[config.mk]
export PLATFORM = asap7
export DESIGN_NAME = tx_gearbox_66b32
export DESIGN_NICKNAME = d
export VERILOG_FILES = /design/src/rtl/tx_gearbox_66b32_pkg.sv /design/src/rtl/tx_gearbox_66b32_gb_shift_buf.sv /design/src/rtl/tx_gearbox_66b32.sv
export SDC_FILE = /design/constraint.sdc
export NUM_CORES = 1
export LEC_CHECK = 0
export BUFFER_PORTS_ARGS = -buffer_cell BUFx2_ASAP7_75t_R
export CAP_MARGIN = 15
export CORE_ASPECT_RATIO = 1.2
export CORE_MARGIN = 1
export CORE_UTILIZATION = 45
export CORNER = BC
export CTS_BUF_LIST = BUFx8_ASAP7_75t_R
export DETAILED_ROUTE_END_ITERATION = 8
export PLACE_DENSITY = 0.65
export SYNTH_ARGS = -nofsm -noshare
export SYNTH_HDL_FRONTEND = slang
export SYNTH_HIERARCHICAL = 1
export SYNTH_MINIMUM_KEEP_SIZE = 0
export SYNTH_SLANG_ARGS = --single-unit
export TNS_END_PERCENT = 20
[constraint.sdc]
# times in ps, capacitances in fF
create_clock -name clk_i -period 690 [get_ports clk_i]
set_input_delay 138 -clock clk_i [delete_from_list [all_inputs] [get_ports clk_i]]
set_output_delay 138 -clock clk_i [all_outputs]
set_load 2 [all_outputs]
[src/rtl/tx_gearbox_66b32_pkg.sv]
// Shared constants for the 66:32 TX gearbox: word/header widths, pause slot,
// FSM state codes and the output bit-reversal helper.
package tx_gearbox_66b32_pkg;

  localparam int SEQ_PAUSE_DEF = 32;
  localparam int HDR_W         = 2;
  localparam int RAW_W         = 32;
  localparam int PUSH_W        = HDR_W + RAW_W;
  localparam int BUF_W         = 66;
  localparam int FILL_W        = 7;
  localparam int LEN_W         = 6;

  localparam logic [0:0] ST_WAIT = 1'b0;
  localparam logic [0:0] ST_RUN  = 1'b1;

  function automatic logic [RAW_W-1:0] bit_rev32(input logic [RAW_W-1:0] w);
    logic [RAW_W-1:0] r;
    for (int i = 0; i < RAW_W; i++) r[i] = w[RAW_W-1-i];
    return r;
  endfunction

endpackage

[src/rtl/tx_gearbox_66b32_gb_shift_buf.sv]
// Append/pop bit buffer: new bits land above the held fill, the low 32 bits
// are popped every cycle and the remainder shifts down.
module gb_shift_buf
  import tx_gearbox_66b32_pkg::*;
(
  input  logic              clk_i,
  input  logic              rst_n_i,
  input  logic [PUSH_W-1:0] push_data_i,
  input  logic [LEN_W-1:0]  push_len_i,
  input  logic              clear_i,
  output logic [RAW_W-1:0]  pop_o,
  output logic [FILL_W-1:0] fill_o
);

  logic [BUF_W-1:0]  buf_q, buf_d;
  logic [BUF_W-1:0]  base, work;
  logic [FILL_W-1:0] fill_q, fill_d, fill_base;
  logic [FILL_W:0]   fill_sum;

  // clear discards held bits before this cycle's push, so a relock can load a fresh word
  always_comb begin
    base      = clear_i ? '0 : buf_q;
    fill_base = clear_i ? '0 : fill_q;
    work      = base | ({{(BUF_W-PUSH_W){1'b0}}, push_data_i} << fill_base);
    fill_sum  = {1'b0, fill_base} + {{(FILL_W+1-LEN_W){1'b0}}, push_len_i};
    pop_o     = work[RAW_W-1:0];
    buf_d     = work >> RAW_W;
    fill_d    = (fill_sum >= (FILL_W+1)'(RAW_W)) ? FILL_W'(fill_sum - (FILL_W+1)'(RAW_W)) : '0;
  end

  always_ff @(posedge clk_i or negedge rst_n_i) begin
    if (!rst_n_i) begin
      buf_q  <= '0;
      fill_q <= '0;
    end else begin
      buf_q  <= buf_d;
      fill_q <= fill_d;
    end
  end

  assign fill_o = fill_q;

endmodule

[src/rtl/tx_gearbox_66b32.sv]
// 66:32 TX gearbox: locks on sequence 0, packs header+data into a bit buffer
// and emits one registered 32-bit raw word per clock.
module tx_gearbox_66b32
  import tx_gearbox_66b32_pkg::*;
#(
  parameter int SEQ_PAUSE = SEQ_PAUSE_DEF,
  parameter int SEQ_W     = 7,
  parameter int OUT_REV   = 0
) (
  input  logic              clk_i,
  input  logic              rst_n_i,
  input  logic [31:0]       data_i,
  input  logic [5:0]        head_i,
  input  logic [SEQ_W-1:0]  sequence_i,
  output logic [31:0]       data_o,
  output logic              valid_o,
  output logic              seq_err_o,
  output logic [FILL_W-1:0] fill_o
);

  logic [0:0]        state_q, state_d;
  logic [SEQ_W-1:0]  prev_q, prev_d, seq_exp;
  logic [RAW_W-1:0]  data_q, data_d, pop;
  logic              valid_q, valid_d, err_q, err_d;
  logic              mismatch, run_word, clear;
  logic [PUSH_W-1:0] push_data;
  logic [LEN_W-1:0]  push_len;
  logic              unused_head;

  assign unused_head = ^head_i[5:2];

  // A bad value of 0 relocks immediately: the buffer restarts and the word is processed
  always_comb begin
    seq_exp   = (prev_q == SEQ_W'(SEQ_PAUSE)) ? '0 : prev_q + SEQ_W'(1);
    mismatch  = (state_q == ST_RUN) && (sequence_i != seq_exp);
    run_word  = ((state_q == ST_RUN) && !mismatch) || (sequence_i == '0);
    clear     = !((state_q == ST_RUN) && !mismatch);
    push_data = '0;
    push_len  = '0;
    if (run_word && (sequence_i != SEQ_W'(SEQ_PAUSE))) begin
      if (!sequence_i[0]) begin
        push_data = {data_i, head_i[1:0]};
        push_len  = LEN_W'(PUSH_W);
      end else begin
        push_data = {{HDR_W{1'b0}}, data_i};
        push_len  = LEN_W'(RAW_W);
      end
    end
    state_d = run_word ? ST_RUN : ST_WAIT;
    prev_d  = run_word ? sequence_i : prev_q;
    valid_d = run_word;
    err_d   = mismatch;
    data_d  = '0;
    if (run_word) data_d = (OUT_REV != 0) ? bit_rev32(pop) : pop;
  end

  gb_shift_buf u_buf (
    .clk_i       (clk_i),
    .rst_n_i     (rst_n_i),
    .push_data_i (push_data),
    .push_len_i  (push_len),
    .clear_i     (clear),
    .pop_o       (pop),
    .fill_o      (fill_o)
  );

  always_ff @(posedge clk_i or negedge rst_n_i) begin
    if (!rst_n_i) begin
      state_q <= ST_WAIT;
      prev_q  <= '0;
      data_q  <= '0;
      valid_q <= 1'b0;
      err_q   <= 1'b0;
    end else begin
      state_q <= state_d;
      prev_q  <= prev_d;
      data_q  <= data_d;
      valid_q <= valid_d;
      err_q   <= err_d;
    end
  end

  assign data_o    = data_q;
  assign valid_o   = valid_q;
  assign seq_err_o = err_q;

  // Every frame consumes exactly 33 words' worth of bits, so the pause pop must drain the buffer
  assert property (@(posedge clk_i) disable iff (!rst_n_i)
    (run_word && (sequence_i == SEQ_W'(SEQ_PAUSE))) |=> (fill_o == '0));

endmodule

Word-level counts from Yosys, hierarchy flattened. Cells that the tools add are included.

Add/subtract/negate cells: 3. $lt $le $gt $ge: 1. Equality and inequality tests: 3. Shifts and indexed selects: 1. Mux-type cells: 10. Bitwise operators: 1. Reductions and logical operators: 6.

Operators with widths (count): two-way mux 34 bit (3); bitwise OR 66 bit (1); left shift 34 x 7 -> 66 bit (1); two-way mux 32 bit (1); two-way mux 7 bit (3); adder 7 x 6 -> 8 bit (1); >= comparator 8 x 6 -> 1 bit (second input constant) (1); adder 7 x 1 -> 7 bit (second input constant) (1); == test 7 x 6 -> 1 bit (second input constant) (1); logical NOT 7 bit (1); inequality test 7 x 6 -> 1 bit (second input constant) (1); inequality test 7 bit (1); subtractor 7 x 6 -> 7 bit (second input constant) (1); two-way mux 6 bit (1); logical AND 1 bit (3); two-way mux 2 bit (1); logical NOT 1 bit (1); logical OR 1 bit (1); two-way mux 1 bit (1).

Register bits after elaboration: 83. Output and inout port bits: 41. Logic and storage cells: 32.

Logic depth before layout (Yosys ltp). Gate-level depths: netlist of the first run.

Word-level depth: 12. Depth in mapped cells: 20.

Modules after synthesis. The synthesis of the first run kept the hierarchy.

Modules (own cells, without submodules): gb_shift_buf (times used 1, cells each 701, area each 80.613 um^2, sequential area each 15.542 um^2); tx_gearbox_66b32 (times used 1, cells each 312, area each 40.562 um^2, sequential area each 15.542 um^2).

Worst setup path after synthesis of the first run. No wires, ideal clock.

Path kind: input to register. From: input sequence_i[0]. To: register u_buf.fill_q[6], in the netlist u_buf/fill_o[6]. Library setup time: 14.8 ps. Arrival: 517.2 ps. Setup slack: 158.1 ps. Stages: 19. Path buffers: 5. Cell sequence: BUFx2 AND5x1 AOI21x1 AND4x1 AND3x4 BUFx12f INVx5 BUFx6f NOR2x1 INVx1 BUFx3 BUFx2 FAx1 MAJx2 AO221x1 MAJx2 MAJx2 XOR2x2 AO21x1.

Longest elaborated chain between the ends: 10. Elaborated cells between the ends (all ways): 15.

Ends and longest elaborated chain: start: declaration (RTL line tx_gearbox_66b32.sv:14) `input logic [SEQ_W-1:0] sequence_i,`; inequality test 7 bit (RTL line tx_gearbox_66b32.sv:35) `mismatch = (state_q == ST_RUN) && (sequence_i != seq_exp);`; logical AND 1 bit (RTL line tx_gearbox_66b32.sv:35); logical NOT 1 bit (RTL line tx_gearbox_66b32.sv:36, tx_gearbox_66b32.sv:37); logical AND 1 bit (RTL line tx_gearbox_66b32.sv:36, tx_gearbox_66b32.sv:37); logical OR 1 bit (RTL line tx_gearbox_66b32.sv:36) `run_word = ((state_q == ST_RUN) && !mismatch) || (sequence_i == '0);`; logical AND 1 bit (RTL line tx_gearbox_66b32.sv:40) `if (run_word && (sequence_i != SEQ_W'(SEQ_PAUSE))) begin`; two-way mux 6 bit (RTL line tx_gearbox_66b32.sv:40); adder 7 x 6 -> 8 bit * (RTL line tx_gearbox_66b32_gb_shift_buf.sv:25) `fill_sum = {1'b0, fill_base} + {{(FILL_W+1-LEN_W){1'b0}}, push_len_i};`; subtractor 7 x 6 -> 7 bit / >= comparator 8 x 6 -> 1 bit (equally long branches) (RTL line tx_gearbox_66b32_gb_shift_buf.sv:28) `fill_d = (fill_sum >= (FILL_W+1)'(RAW_W)) ? FILL_W'(fill_sum - (FILL_W+1)'(RAW_W)) : '0;`; two-way mux 7 bit * (RTL line tx_gearbox_66b32_gb_shift_buf.sv:28); named net u_buf.fill_d[6] (RTL line tx_gearbox_66b32_gb_shift_buf.sv:17) `logic [FILL_W-1:0] fill_q, fill_d, fill_base;`; end signal: assignment (RTL line tx_gearbox_66b32_gb_shift_buf.sv:37) `fill_q <= fill_d;`; end: declaration (RTL line tx_gearbox_66b32_gb_shift_buf.sv:17).

The timed path passes the listed nets; every way through them passes the cells marked *. A chain may end at the register's enable or synchronous reset.

Worst setup path after layout of the first run.
From: input sequence_i[0]. To: register u_buf.fill_q[0], in the netlist u_buf/fill_o[0].

The elaborated chain is that of the path after synthesis.

==> impl_results.md, run 1 <==
- Number of buffers added on ports: 83
- Final WL: 2910 um
- Worst path top cell family by delay: simple AND/OR/NAND/NOR gates
- Largest net degree at the start of global routing: 70
- IO Count: 88
- Critical Path RT: 729 ps
- Part of the Yosys area used for sequential elements: 0.257
- M2 Use GR: 0.235
- Busiest grt layer: M2
- Num CTS Buffers: 9
- CP startpoint kind: input port
- Ys flop type: DFFASRHQNx1
- Worst skew pair latency: 44 ps
- Maximum VDD drop: 0.00110 V
- Synthesis Warnings: 33
- Hold Path Class: reg -> reg
- GP Congestion: 0.584
- Post-Layout Cell Count: 1226
- Top cells by area, synth: DFFASRHQNx1, OA211x2, OA21x2
- CTS tree: done
- Global Route M3 Usage: 0.221
- Per-cell routed wire length: 2.37 um
- Clock-pin slew on the worst setup and hold paths: 13 ps
- P per Cell Area: 2260 nW/um^2
- RSZ-0062 raised after global routing: no
- Status: completed
- CTS max path bufs: 2
- First-pass GRT wire length: 4520 um
- DIE AREA: 339 um^2
- Syn Inst Count: 1013
- Max stage delay on crit path: 68 ps
- Setup CP Type: in -> reg
- Antenna Cells: 0
- Crit path buf inv count: 4
- Global routing usage on M4: 0.0219
- # clock sinks: 82
- Minimum clock period: 644 ps
- Yosys top cell by area: DFFASRHQNx1
- CP Cell Sequence: BUFx2 -> AND5x1 -> AOI21x1 -> AND4x1 -> AND3x4 -> INVx5 -> NOR2x1 -> BUFx3 -> INVx1 -> FAx1 -> MAJx2 -> AO221x1 -> MAJx2 -> MAJx2 -> OR3x1 -> AND2x2
- Fmax: 1.55 GHz
- Area fraction of the dominant cell type after synthesis: 0.257
- Final core utilization: 0.483
- Final setup vio count: 0
- Postcts setup bufs: 0
- Core area: 266 um^2
- DRC viols: 0
- Ys async rst share: 1.00
- Final nets: 1137
- Rel. slew slack: 0.457
- Dpl cells: 1210
- Die W: 17.0 um
- Slowest stage cell, crit path: INVx1
- Crit path max fanout: 41
- Final slew viol count: 0
- Crit path arrival time: 683 ps
- Remaining global-route overflow: 0
- Register bit total from synthesis: 82
- Area Growth Syn to Fin: 5.97%
- Static Leak: 78.6 nW
- GRT Overall Usage: 0.104
- Initial Util: 0.456
- Post-CTS Hold Buffers: 0
- DR vias: 9755
- Iter 0 DRT Violations: 299
- Setup Skew: 4.02 ps
- Site Rows: 66
- Setup_tns: 0 ps
- DIE HEIGHT: 20.0 um
- Ratio of cells with drive above 1 in the final layout: 0.381
- Vias per cell: 7.96
- Post-DP HPWL: 2250 um
- Length of the first detailed-routing pass in iterations: 4
- Post-Syn Area: 121 um^2
- Worst slew pin tran: 174 ps
- CTS root buffer: BUFx8
- Antenna viol nets, final: 0
- Avg Inst Size Synth: 0.120 um^2
- Top cell by count, worst path: MAJx2
- Pwr Total: 0.290 mW
- Htree depth: 3
- # Max-Cap Violations: 0
- Post_cts resized: 0
- Endpoints failing hold: 0
- Kind of end point of the critical path: flip-flop
- Hold_ws: 44.8 ps
- Final Cycle Share: 0.933
- Distinct cells, synth: 48
- Vias in the first global route: 8605
==> area by class of cell <==
| class | count | area [um^2] |
|---|---|---|
| clock buffer | 10 | 1.75 |
| clock inverter | 6 | 0.408 |
| fill | 1517 | 137 |
| inverter | 112 | 4.97 |
| multi-input combinational | 692 | 74.9 |
| sequential | 82 | 31.1 |
| tap | 132 | 3.85 |
| tie | 96 | 4.20 |
| timing repair buffer | 96 | 7.25 |
==> synth_stat cells, drive strengths merged (4+ instances only) <==
cell / number
AOI21: 22
OAI22: 12
NAND2: 25
AO22: 5
OAI21: 40
AO221: 23
XOR2: 4
OA211: 95
AO21: 72
OA31: 4
NAND3: 4
AO32: 31
AND2: 79
AND3: 35
OA21: 77
OR3: 56
BUF: 124
NOR2: 33
AND4: 8
OR2: 12
XNOR2: 13
DFFASRHQN: 82
INV: 112
AOI211: 12
AO222: 4
==> kinds of logic after synthesis <==
kind of cell    after synthesis  share of synthesized area
compound gates              409                      0.394
simple gates                262                      0.197
buf+inv                     236                      0.125
flops                        82                      0.257
xor+xnor                     17                     0.0225
fa+ha+maj                     4                    0.00493
other cells                   3                    0.00108
==> through the flow <==
step                      setup WS, ps  cell area, um^2
final                             46.5              128
after global routing              26.9              128
after CTS                         56.0              128
after detailed placement          9.64              126
after global placement            16.2              126
after floorplan                    158              125
==> placed cells by master (no fill, tap or decap), types with 34 or more instances in the layout <==
master / n
INVx1: 112
OA211x2: 95
BUFx2: 83
DFFASRHQNx1: 82
TIEHIx1: 82
AND2x2: 79
OA21x2: 77
AO21x1: 67
OR3x1: 56
OAI21x1: 40
AND3x1: 34
==> tightest hold or removal path, delay by kind of cell (launching register included) <==
family | cells | cell delay [ps]
AO/OA/AOI/OAI | 2 | 18
flip-flops | 1 | 39
==> worst paths after layout <==
kind	startpoint	end	slack (ps)	depth (start not counted)
worst max-delay path	sequence_i[0]	u_buf/fill_o[0]$_DFF_PN0_	46	16
worst min-delay path	u_buf/buf_q[8]$_DFF_PN0_	data_o[8]$_DFF_PN0_	45	2
worst max register to register	prev_q[0]$_DFFE_PN0P_	u_buf/fill_o[0]$_DFF_PN0_	93	16
worst min register to register	u_buf/buf_q[8]$_DFF_PN0_	data_o[8]$_DFF_PN0_	45	2
max in group asynchronous	rst_n_i	u_buf/buf_q[2]$_DFF_PN0_	464	2
min in group asynchronous	rst_n_i	u_buf/fill_o[0]$_DFF_PN0_	104	1
==> state kept, by name, summed over array words and instances (netlist names) <==
name          cells
prev_q            7
u_buf/fill_o      7
u_buf/buf_q      34
state_q           1
seq_err_o         1
data_o           32
==> power by group <==
group | switching (mW) | leakage [nW] | internal (mW)
Clock | 0.0669 | 1.78 | 0.0692
Combinational | 0.0247 | 68.6 | 0.0235
Sequential | 0.00384 | 8.23 | 0.102
Total | 0.0955 | 78.6 | 0.195
==> layer usage <==
layer / up-vias / wire, um
M5: 0 / 73
M6: 0 / 0
M2: 5447 / 1060
M4: 69 / 252
M7: - / 0
M3: 570 / 1530
M1: 3669 / -
Power figures use the tool's default switching activity.
==> inputs of run 2 (changes only) <==
--- a/config.mk
+++ b/config.mk
@@ -7,13 +7,15 @@
 export LEC_CHECK = 0
 export BUFFER_PORTS_ARGS = -buffer_cell BUFx2_ASAP7_75t_R
 export CAP_MARGIN = 15
+export CELL_PAD_IN_SITES_DETAIL_PLACEMENT = 0
+export CELL_PAD_IN_SITES_GLOBAL_PLACEMENT = 1
 export CORE_ASPECT_RATIO = 1.2
 export CORE_MARGIN = 1
 export CORE_UTILIZATION = 45
 export CORNER = BC
 export CTS_BUF_LIST = BUFx8_ASAP7_75t_R
 export DETAILED_ROUTE_END_ITERATION = 8
-export PLACE_DENSITY = 0.65
+export PLACE_DENSITY_LB_ADDON = 0.1
 export SYNTH_ARGS = -nofsm -noshare
 export SYNTH_HDL_FRONTEND = slang
 export SYNTH_HIERARCHICAL = 1
==> impl_results.md, run 2 (same netlist as run 1, synthesis figures left out) <==
- Status: completed
- Iter 0 DRT Violations: 293 (-2.0%)
- Commonest cells after routing, fill and taps aside: INVx1, OA211x2, BUFx2
- Largest reg by FF count: u_buf/buf_q
- CTS max path bufs: 2 (unchanged)
- Global Route M3 Usage: 0.241 (+0.0204)
- Postcts setup bufs: 0 (unchanged)
- DRC viols: 0 (unchanged)
- M2 Use GR: 0.245 (+0.00974)
- Clock-pin slew on the worst setup and hold paths: 17 ps (+5 ps)
- Die W: 17.0 um (unchanged)
- Area Growth Syn to Fin: 6.30%
- Crit path arrival time: 598 ps (-85 ps)
- Ratio of cells with drive above 1 in the final layout: 0.384 (+0.00239)
- Final nets: 1138 (+0.088%)
- Busiest grt layer: M2
- Top cell by count, worst path: MAJx2
- Clock power share: 0.475 (+0.006)
- FF-to-FF Start: prev_q[1]$_DFFE_PN0P_
- Pint: 0.191 mW (-2.0%)
- M3 WL post-DR: 1670 um (+9.2%)
- CP startpoint kind: input port
- Remaining global-route overflow: 0 (unchanged)
- Vias in the first global route: 8585 (-0.23%)
- DR vias: 9758 (+0.031%)
- Minimum clock period: 561 ps (-83.0 ps)
- # Max-Cap Violations: 0 (unchanged)
- # clock sinks: 82 (unchanged)
- DIE HEIGHT: 20.0 um (unchanged)
- Setup CP Type: in -> reg
- Hold_ws: 41.1 ps (-3.76 ps)
- Area of the multi-input gates: 74.9 um^2 (unchanged)
- Final WL: 3090 um (+6.1%)
- Worst path top cell family by delay: simple AND/OR/NAND/NOR gates
- Post-route M2 wirelength: 1130 um (+7.2%)
- Per-cell routed wire length: 2.51 um (+6.0%)
- Final slew viol count: 0 (unchanged)
- GRT Overall Usage: 0.110 (+0.00589)
- Post-CTS Hold Buffers: 0 (unchanged)
- CTS root buffer: BUFx8
- Worst skew pair latency: 47 ps (+3 ps)
- First-pass GRT wire length: 4710 um (+4.1%)
- Setup Skew: 6.95 ps (+2.93 ps)
- M4 wire length: 217 um (-14%)
- Kind of end point of the critical path: flip-flop
- Global routing usage on M4: 0.0201 (-0.00187)
- Num CTS Buffers: 9 (unchanged)
- Largest net degree at the start of global routing: 70 (unchanged)
- Post-DP HPWL: 2390 um (+6.2%)
- CTS tree: done
- Fmax: 1.78 GHz (+15%)
- Crit path max fanout: 37 (-9.8%)
- DIE AREA: 339 um^2 (unchanged)
- Setup_tns: 0 ps (unchanged)
- IO Count: 88 (unchanged)
- Worst Hold Launch: u_buf/buf_q[25]$_DFF_PN0_
- Length of the first detailed-routing pass in iterations: 4 (unchanged)
- Dpl cells: 1211 (+0.083%)
- Post-Layout Cell Count: 1227 (+0.082%)
- Rel. slew slack: 0.453 (-0.00482)
- Site Rows: 66 (unchanged)
- P_sw: 0.102 mW (+6.6%)
- Hold Path Class: reg -> reg
- Crit path buf inv count: 3 (-1)
- Comb power frac: 0.164 (-0.002)
- Critical Path RT: 728 ps (-2 ps)
- GP Congestion: 0.583 (-0.22%)
- Register area: 31.1 um^2 (unchanged)
- Largest register FFs: 34 (unchanged)
- Max stage delay on crit path: 49 ps (-19 ps)
- Static Leak: 79.0 nW (+0.48%)
- Final setup vio count: 0 (unchanged)
- Worst slew pin tran: 175 ps (+1.54 ps)
- RSZ-0062 raised after global routing: no
- Switching share of power: 0.348 (+0.0188)
- Htree depth: 3 (unchanged)
- Final Cycle Share: 0.812 (-0.120)
- Fill cells: 1604 (+5.7%)
- Antenna Cells: 0 (unchanged)
- Commonest non-fill, non-tap cell in the layout: INVx1
- Endpoints failing hold: 0 (unchanged)
- Slowest stage cell, crit path: INVx1
- Vias per cell: 7.95 (about the same)
- Post_cts resized: 0 (unchanged)
- Number of buffers added on ports: 83 (unchanged)
- CP Cell Sequence: BUFx2 -> AND5x1 -> AOI21x1 -> AND4x1 -> AND3x4 -> INVx5 -> NOR2x1 -> INVx1 -> FAx1 -> MAJx2 -> AO221x1 -> MAJx2 -> MAJx2 -> OR3x1 -> AND2x2
- Initial Util: 0.456 (unchanged)
- Maximum VDD drop: 0.00124 V (+13%)
- Antenna viol nets, final: 0 (unchanged)
- P per Cell Area: 2270 nW/um^2 (+0.55%)
- Reg power frac: 0.362 (-0.003)
- Core area: 266 um^2 (unchanged)
- CP Launch Point: sequence_i[0]
==> run 2: changes by cell type in the layout (fill, tap and decap cells not counted), sizes merged <==
cell	delta
CKINVDC	+1
==> run 2: metrics by stage <==
stage,utilization,setup slack (ps),area [um^2],power [mW]
floorplan,-,158,125,0.145
global placement,0.476,89.5,126,0.156
detailed placement,0.476,86.8,126,0.156
CTS,0.485,131,129,0.295
global route,0.485,113,129,0.303
finish,0.485,129,129,0.293
==> run 2: worst register-to-register path: cells and delay by family (launching register included) <==
family	cells	stage delay, ps
AO/OA/AOI/OAI	2	74
adder cells (fa/ha/maj)	4	106
buffers and inverters	2	60
flip-flops	1	62
AND/OR/NAND/NOR	7	202
==> run 2: worst paths after layout <==
check | end | slack, ps | cells past startpoint
max in group asynchronous | u_buf/fill_o[5]$_DFF_PN0_ | 488 | 2
setup reg to reg | u_buf/fill_o[1]$_DFF_PN0_ | 170 | 15
hold / removal | data_o[25]$_DFF_PN0_ | 41 | 2
min in group asynchronous | data_o[31]$_DFF_PN0_ | 106 | 1
setup / recovery | u_buf/fill_o[3]$_DFF_PN0_ | 129 | 15
hold reg to reg | data_o[25]$_DFF_PN0_ | 41 | 2
==> run 2: per-layer routing <==
layer | part of all wire | vias to the layer above
M6 | 0.00065 | 0
M7 | 0 | -
M2 | 0.37 | 5530
M1 | - | 3671
M5 | 0.021 | 2
M3 | 0.54 | 497
M4 | 0.070 | 58
==> run 2: cell type report <==
| cell class | instances | area share |
|---|---|---|
| multi-input combinational | 692 | 0.581 |
| tap | 132 | 0.0299 |
| sequential | 82 | 0.241 |
| clock inverter | 7 | 0.00656 |
| tie | 96 | 0.0326 |
| inverter | 112 | 0.0386 |
| clock buffer | 9 | 0.0122 |
| timing repair buffer | 97 | 0.0574 |
==> run 2: power groups by stage <==
stage / logic, mW / registers, mW / clock network, mW
floorplan: 0.0381 / 0.107 / 0
global placement: 0.0478 / 0.108 / 0
detailed placement: 0.0480 / 0.108 / 0
CTS: 0.0480 / 0.106 / 0.141
global route: 0.0507 / 0.106 / 0.146
finish: 0.0480 / 0.106 / 0.139
==> inputs of run 3 (changes only) <==
==> constraint.sdc (replaced) <==
# times in ps, capacitances in fF
create_clock -name clk_i -period 544 [get_ports clk_i]
set_input_delay 108.8 -clock clk_i [delete_from_list [all_inputs] [get_ports clk_i]]
set_output_delay 108.8 -clock clk_i [all_outputs]
set_load 2 [all_outputs]
==> impl_results.md, run 3 (same netlist as run 1, synthesis figures left out) <==
- Worst slew pin tran: 131 ps (-44.3 ps)
- Post_cts resized: 0 (unchanged)
- GRT Overall Usage: 0.108 (-0.00161)
- Minimum clock period: 501 ps
- Hold endpoint: data_o[12]$_DFF_PN0_
- Largest register FFs: 34 (unchanged)
- Commonest non-fill, non-tap cell in the layout: INVx1
- Worst path top cell family by delay: simple AND/OR/NAND/NOR gates
- Htree depth: 3 (unchanged)
- Post-CTS Hold Buffers: 0 (unchanged)
- IO Count: 88 (unchanged)
- DIE HEIGHT: 20.0 um (unchanged)
- Site Rows: 66 (unchanged)
- Antenna Cells: 0 (unchanged)
- Vias per cell: 7.80 (-1.9%)
- CTS root buffer: BUFx8
- Status: completed
- DRC viols: 0 (unchanged)
- Final WL: 3060 um (-0.71%)
- Post-route M2 wirelength: 1180 um (+3.8%)
- Setup CP Type: reg -> reg
- Setup_tns: 0 ps (unchanged)
- Largest reg by FF count: u_buf/buf_q
- Clock-pin slew on the worst setup and hold paths: 15 ps (-3 ps)
- Postcts setup bufs: 0 (unchanged)
- Length of the first detailed-routing pass in iterations: 4 (unchanged)
- Fmax: 2.00 GHz
- Rel. slew slack: 0.591 (+0.138)
- DR vias: 9662 (-0.98%)
- Initial Util: 0.456 (unchanged)
- CP startpoint kind: flip-flop
- Remaining global-route overflow: 0 (unchanged)
- Critical Path RT: 572 ps (-156 ps)
- Hold_ws: 42.9 ps (+1.85 ps)
- Final Cycle Share: 0.921
- P_sw: 0.129 mW (+26%)
- Comb power frac: 0.166 (+0.002)
- Final nets: 1149 (+0.97%)
- DIE AREA: 339 um^2 (unchanged)
- GP Congestion: 0.573 (-1.7%)
- Switching share of power: 0.347 (-0.00110)
- Crit path buf inv count: 4 (+1)
- First-pass GRT wire length: 4650 um (-1.3%)
- Core area: 266 um^2 (unchanged)
- RSZ-0062 raised after global routing: no
- Capturing point of the worst reg2reg path: u_buf/buf_q[32]$_DFF_PN0_
- Final slew viol count: 0 (unchanged)
- Clock power share: 0.472 (-0.003)
- Static Leak: 80.2 nW (+1.5%)
- Maximum VDD drop: 0.00158 V (+27%)
- Hold Path Class: reg -> reg
- Area Growth Syn to Fin: 7.03%
- Kind of end point of the critical path: flip-flop
- M4 wire length: 195 um (-10%)
- M3 WL post-DR: 1630 um (-2.5%)
- Worst Hold Launch: u_buf/buf_q[12]$_DFF_PN0_
- Ratio of cells with drive above 1 in the final layout: 0.390 (+0.00613)
- Crit path max fanout: 28 (-24%)
- Setup Skew: 5.69 ps (-1.26 ps)
- Final setup vio count: 0 (unchanged)
- FF-to-FF Start: prev_q[1]$_DFFE_PN0P_
- Num CTS Buffers: 9 (unchanged)
- CTS max path bufs: 2 (unchanged)
- Reg power frac: 0.362 (about the same)
- # Max-Cap Violations: 0 (unchanged)
- Commonest cells after routing, fill and taps aside: INVx1, OA211x2, BUFx2
- Worst r2r path cells: 14 (-1)
- Register area: 31.1 um^2 (unchanged)
- Slowest stage cell, crit path: DFFASRHQNx1
- Per-cell routed wire length: 2.47 um (-1.6%)
- Vias in the first global route: 8475 (-1.3%)
- Endpoints failing hold: 0 (unchanged)
- Die W: 17.0 um (unchanged)
- Area of the multi-input gates: 74.9 um^2 (unchanged)
- P per Cell Area: 2860 nW/um^2 (+26%)
- Crit path arrival time: 529 ps (-69 ps)
- CP Cell Sequence: OR3x1 -> AND2x2 -> OR5x1 -> OA211x2 -> AND3x4 -> INVx5 -> BUFx3 -> AO21x1 -> AND2x2 -> INVx1 -> OR3x1 -> INVx1 -> AO32x1 -> AO21x1
- CTS tree: done
- Antenna viol nets, final: 0 (unchanged)
- Pint: 0.242 mW (+27%)
- Iter 0 DRT Violations: 247 (-16%)
- Worst skew pair latency: 46 ps (about the same)
- Largest net degree at the start of global routing: 47 (-33%)
- # clock sinks: 82 (unchanged)
- Post-DP HPWL: 2400 um (+0.17%)
- Fill cells: 1574 (-1.9%)
- Number of buffers added on ports: 83 (unchanged)
- Worst R2R Setup Slack: 43 ps (-127 ps)
- Hold Crit Depth: 2 (unchanged)
- Max stage delay on crit path: 62 ps (+13 ps)
-- run 3: cell types whose count changed in the layout (fill, tap and decap cells not counted) --
cell and change:
BUFx3 +12, INVx3 +2, BUFx6f -1, CKINVDCx5p33 +1, CKINVDCx6p67 -1, INVx2 -1
INVx4 -1
-- run 3: routing by layer --
layer	global-route usage	part of all wire
M2	0.245	0.38
M3	0.234	0.53
M4	0.0179	0.064
M5	0.0231	0.022
M6	0	0
M7	0	0
-- run 3: cell type report --
class | instances | area share
flip-flops and latches | 82 | 0.240
clock inverters | 7 | 0.00630
multi-input cells | 692 | 0.578
inverters | 112 | 0.0383
repair buffers | 108 | 0.0640
clock buffers | 9 | 0.0121
well taps | 132 | 0.0297
tie cells | 96 | 0.0324
-- run 3: how the worst max path moves through the flow --
| stage | start | to | cells past startpoint |
|---|---|---|---|
| 6_report | prev_q[1]$_DFFE_PN0P_ | u_buf/buf_q[32]$_DFF_PN0_ | 14 |
| 5_1_grt | prev_q[1]$_DFFE_PN0P_ | u_buf/buf_q[32]$_DFF_PN0_ | 14 |
| 4_1_cts | prev_q[1]$_DFFE_PN0P_ | u_buf/buf_q[32]$_DFF_PN0_ | 14 |
| 3_5_place_dp | sequence_i[1] | u_buf/buf_q[32]$_DFF_PN0_ | 15 |
| 3_3_place_gp | sequence_i[1] | u_buf/buf_q[32]$_DFF_PN0_ | 15 |
| 2_1_floorplan | sequence_i[0] | u_buf/fill_o[6]$_DFF_PN0_ | 19 |
-- run 3: power by group through the flow --
stage                     combinational (mW)  clock, mW  sequential, mW
after global placement                0.0611          0           0.138
final                                 0.0615      0.175           0.134
after detailed placement              0.0615          0           0.138
after global routing                  0.0649      0.184           0.135
after CTS                             0.0615      0.177           0.135
after floorplan                       0.0482          0           0.136
-- run 3: tightest hold or removal path, delay by kind of cell (launching register included) --
kind	cells	cell delay (ps)
compound gates	2	19
flops	1	40
-- run 3: stage by stage --
step	utilization	worst slack (ps)	instances	cell area, um^2	power [mW]
finish	0.488	43.2	1238	130	0.371
global route	0.488	33.2	1238	130	0.383
CTS	0.488	59.2	1238	130	0.373
detailed placement	0.479	26.9	1222	127	0.199
global placement	0.479	28.2	1222	127	0.199
floorplan	-	41.3	1106	125	0.184
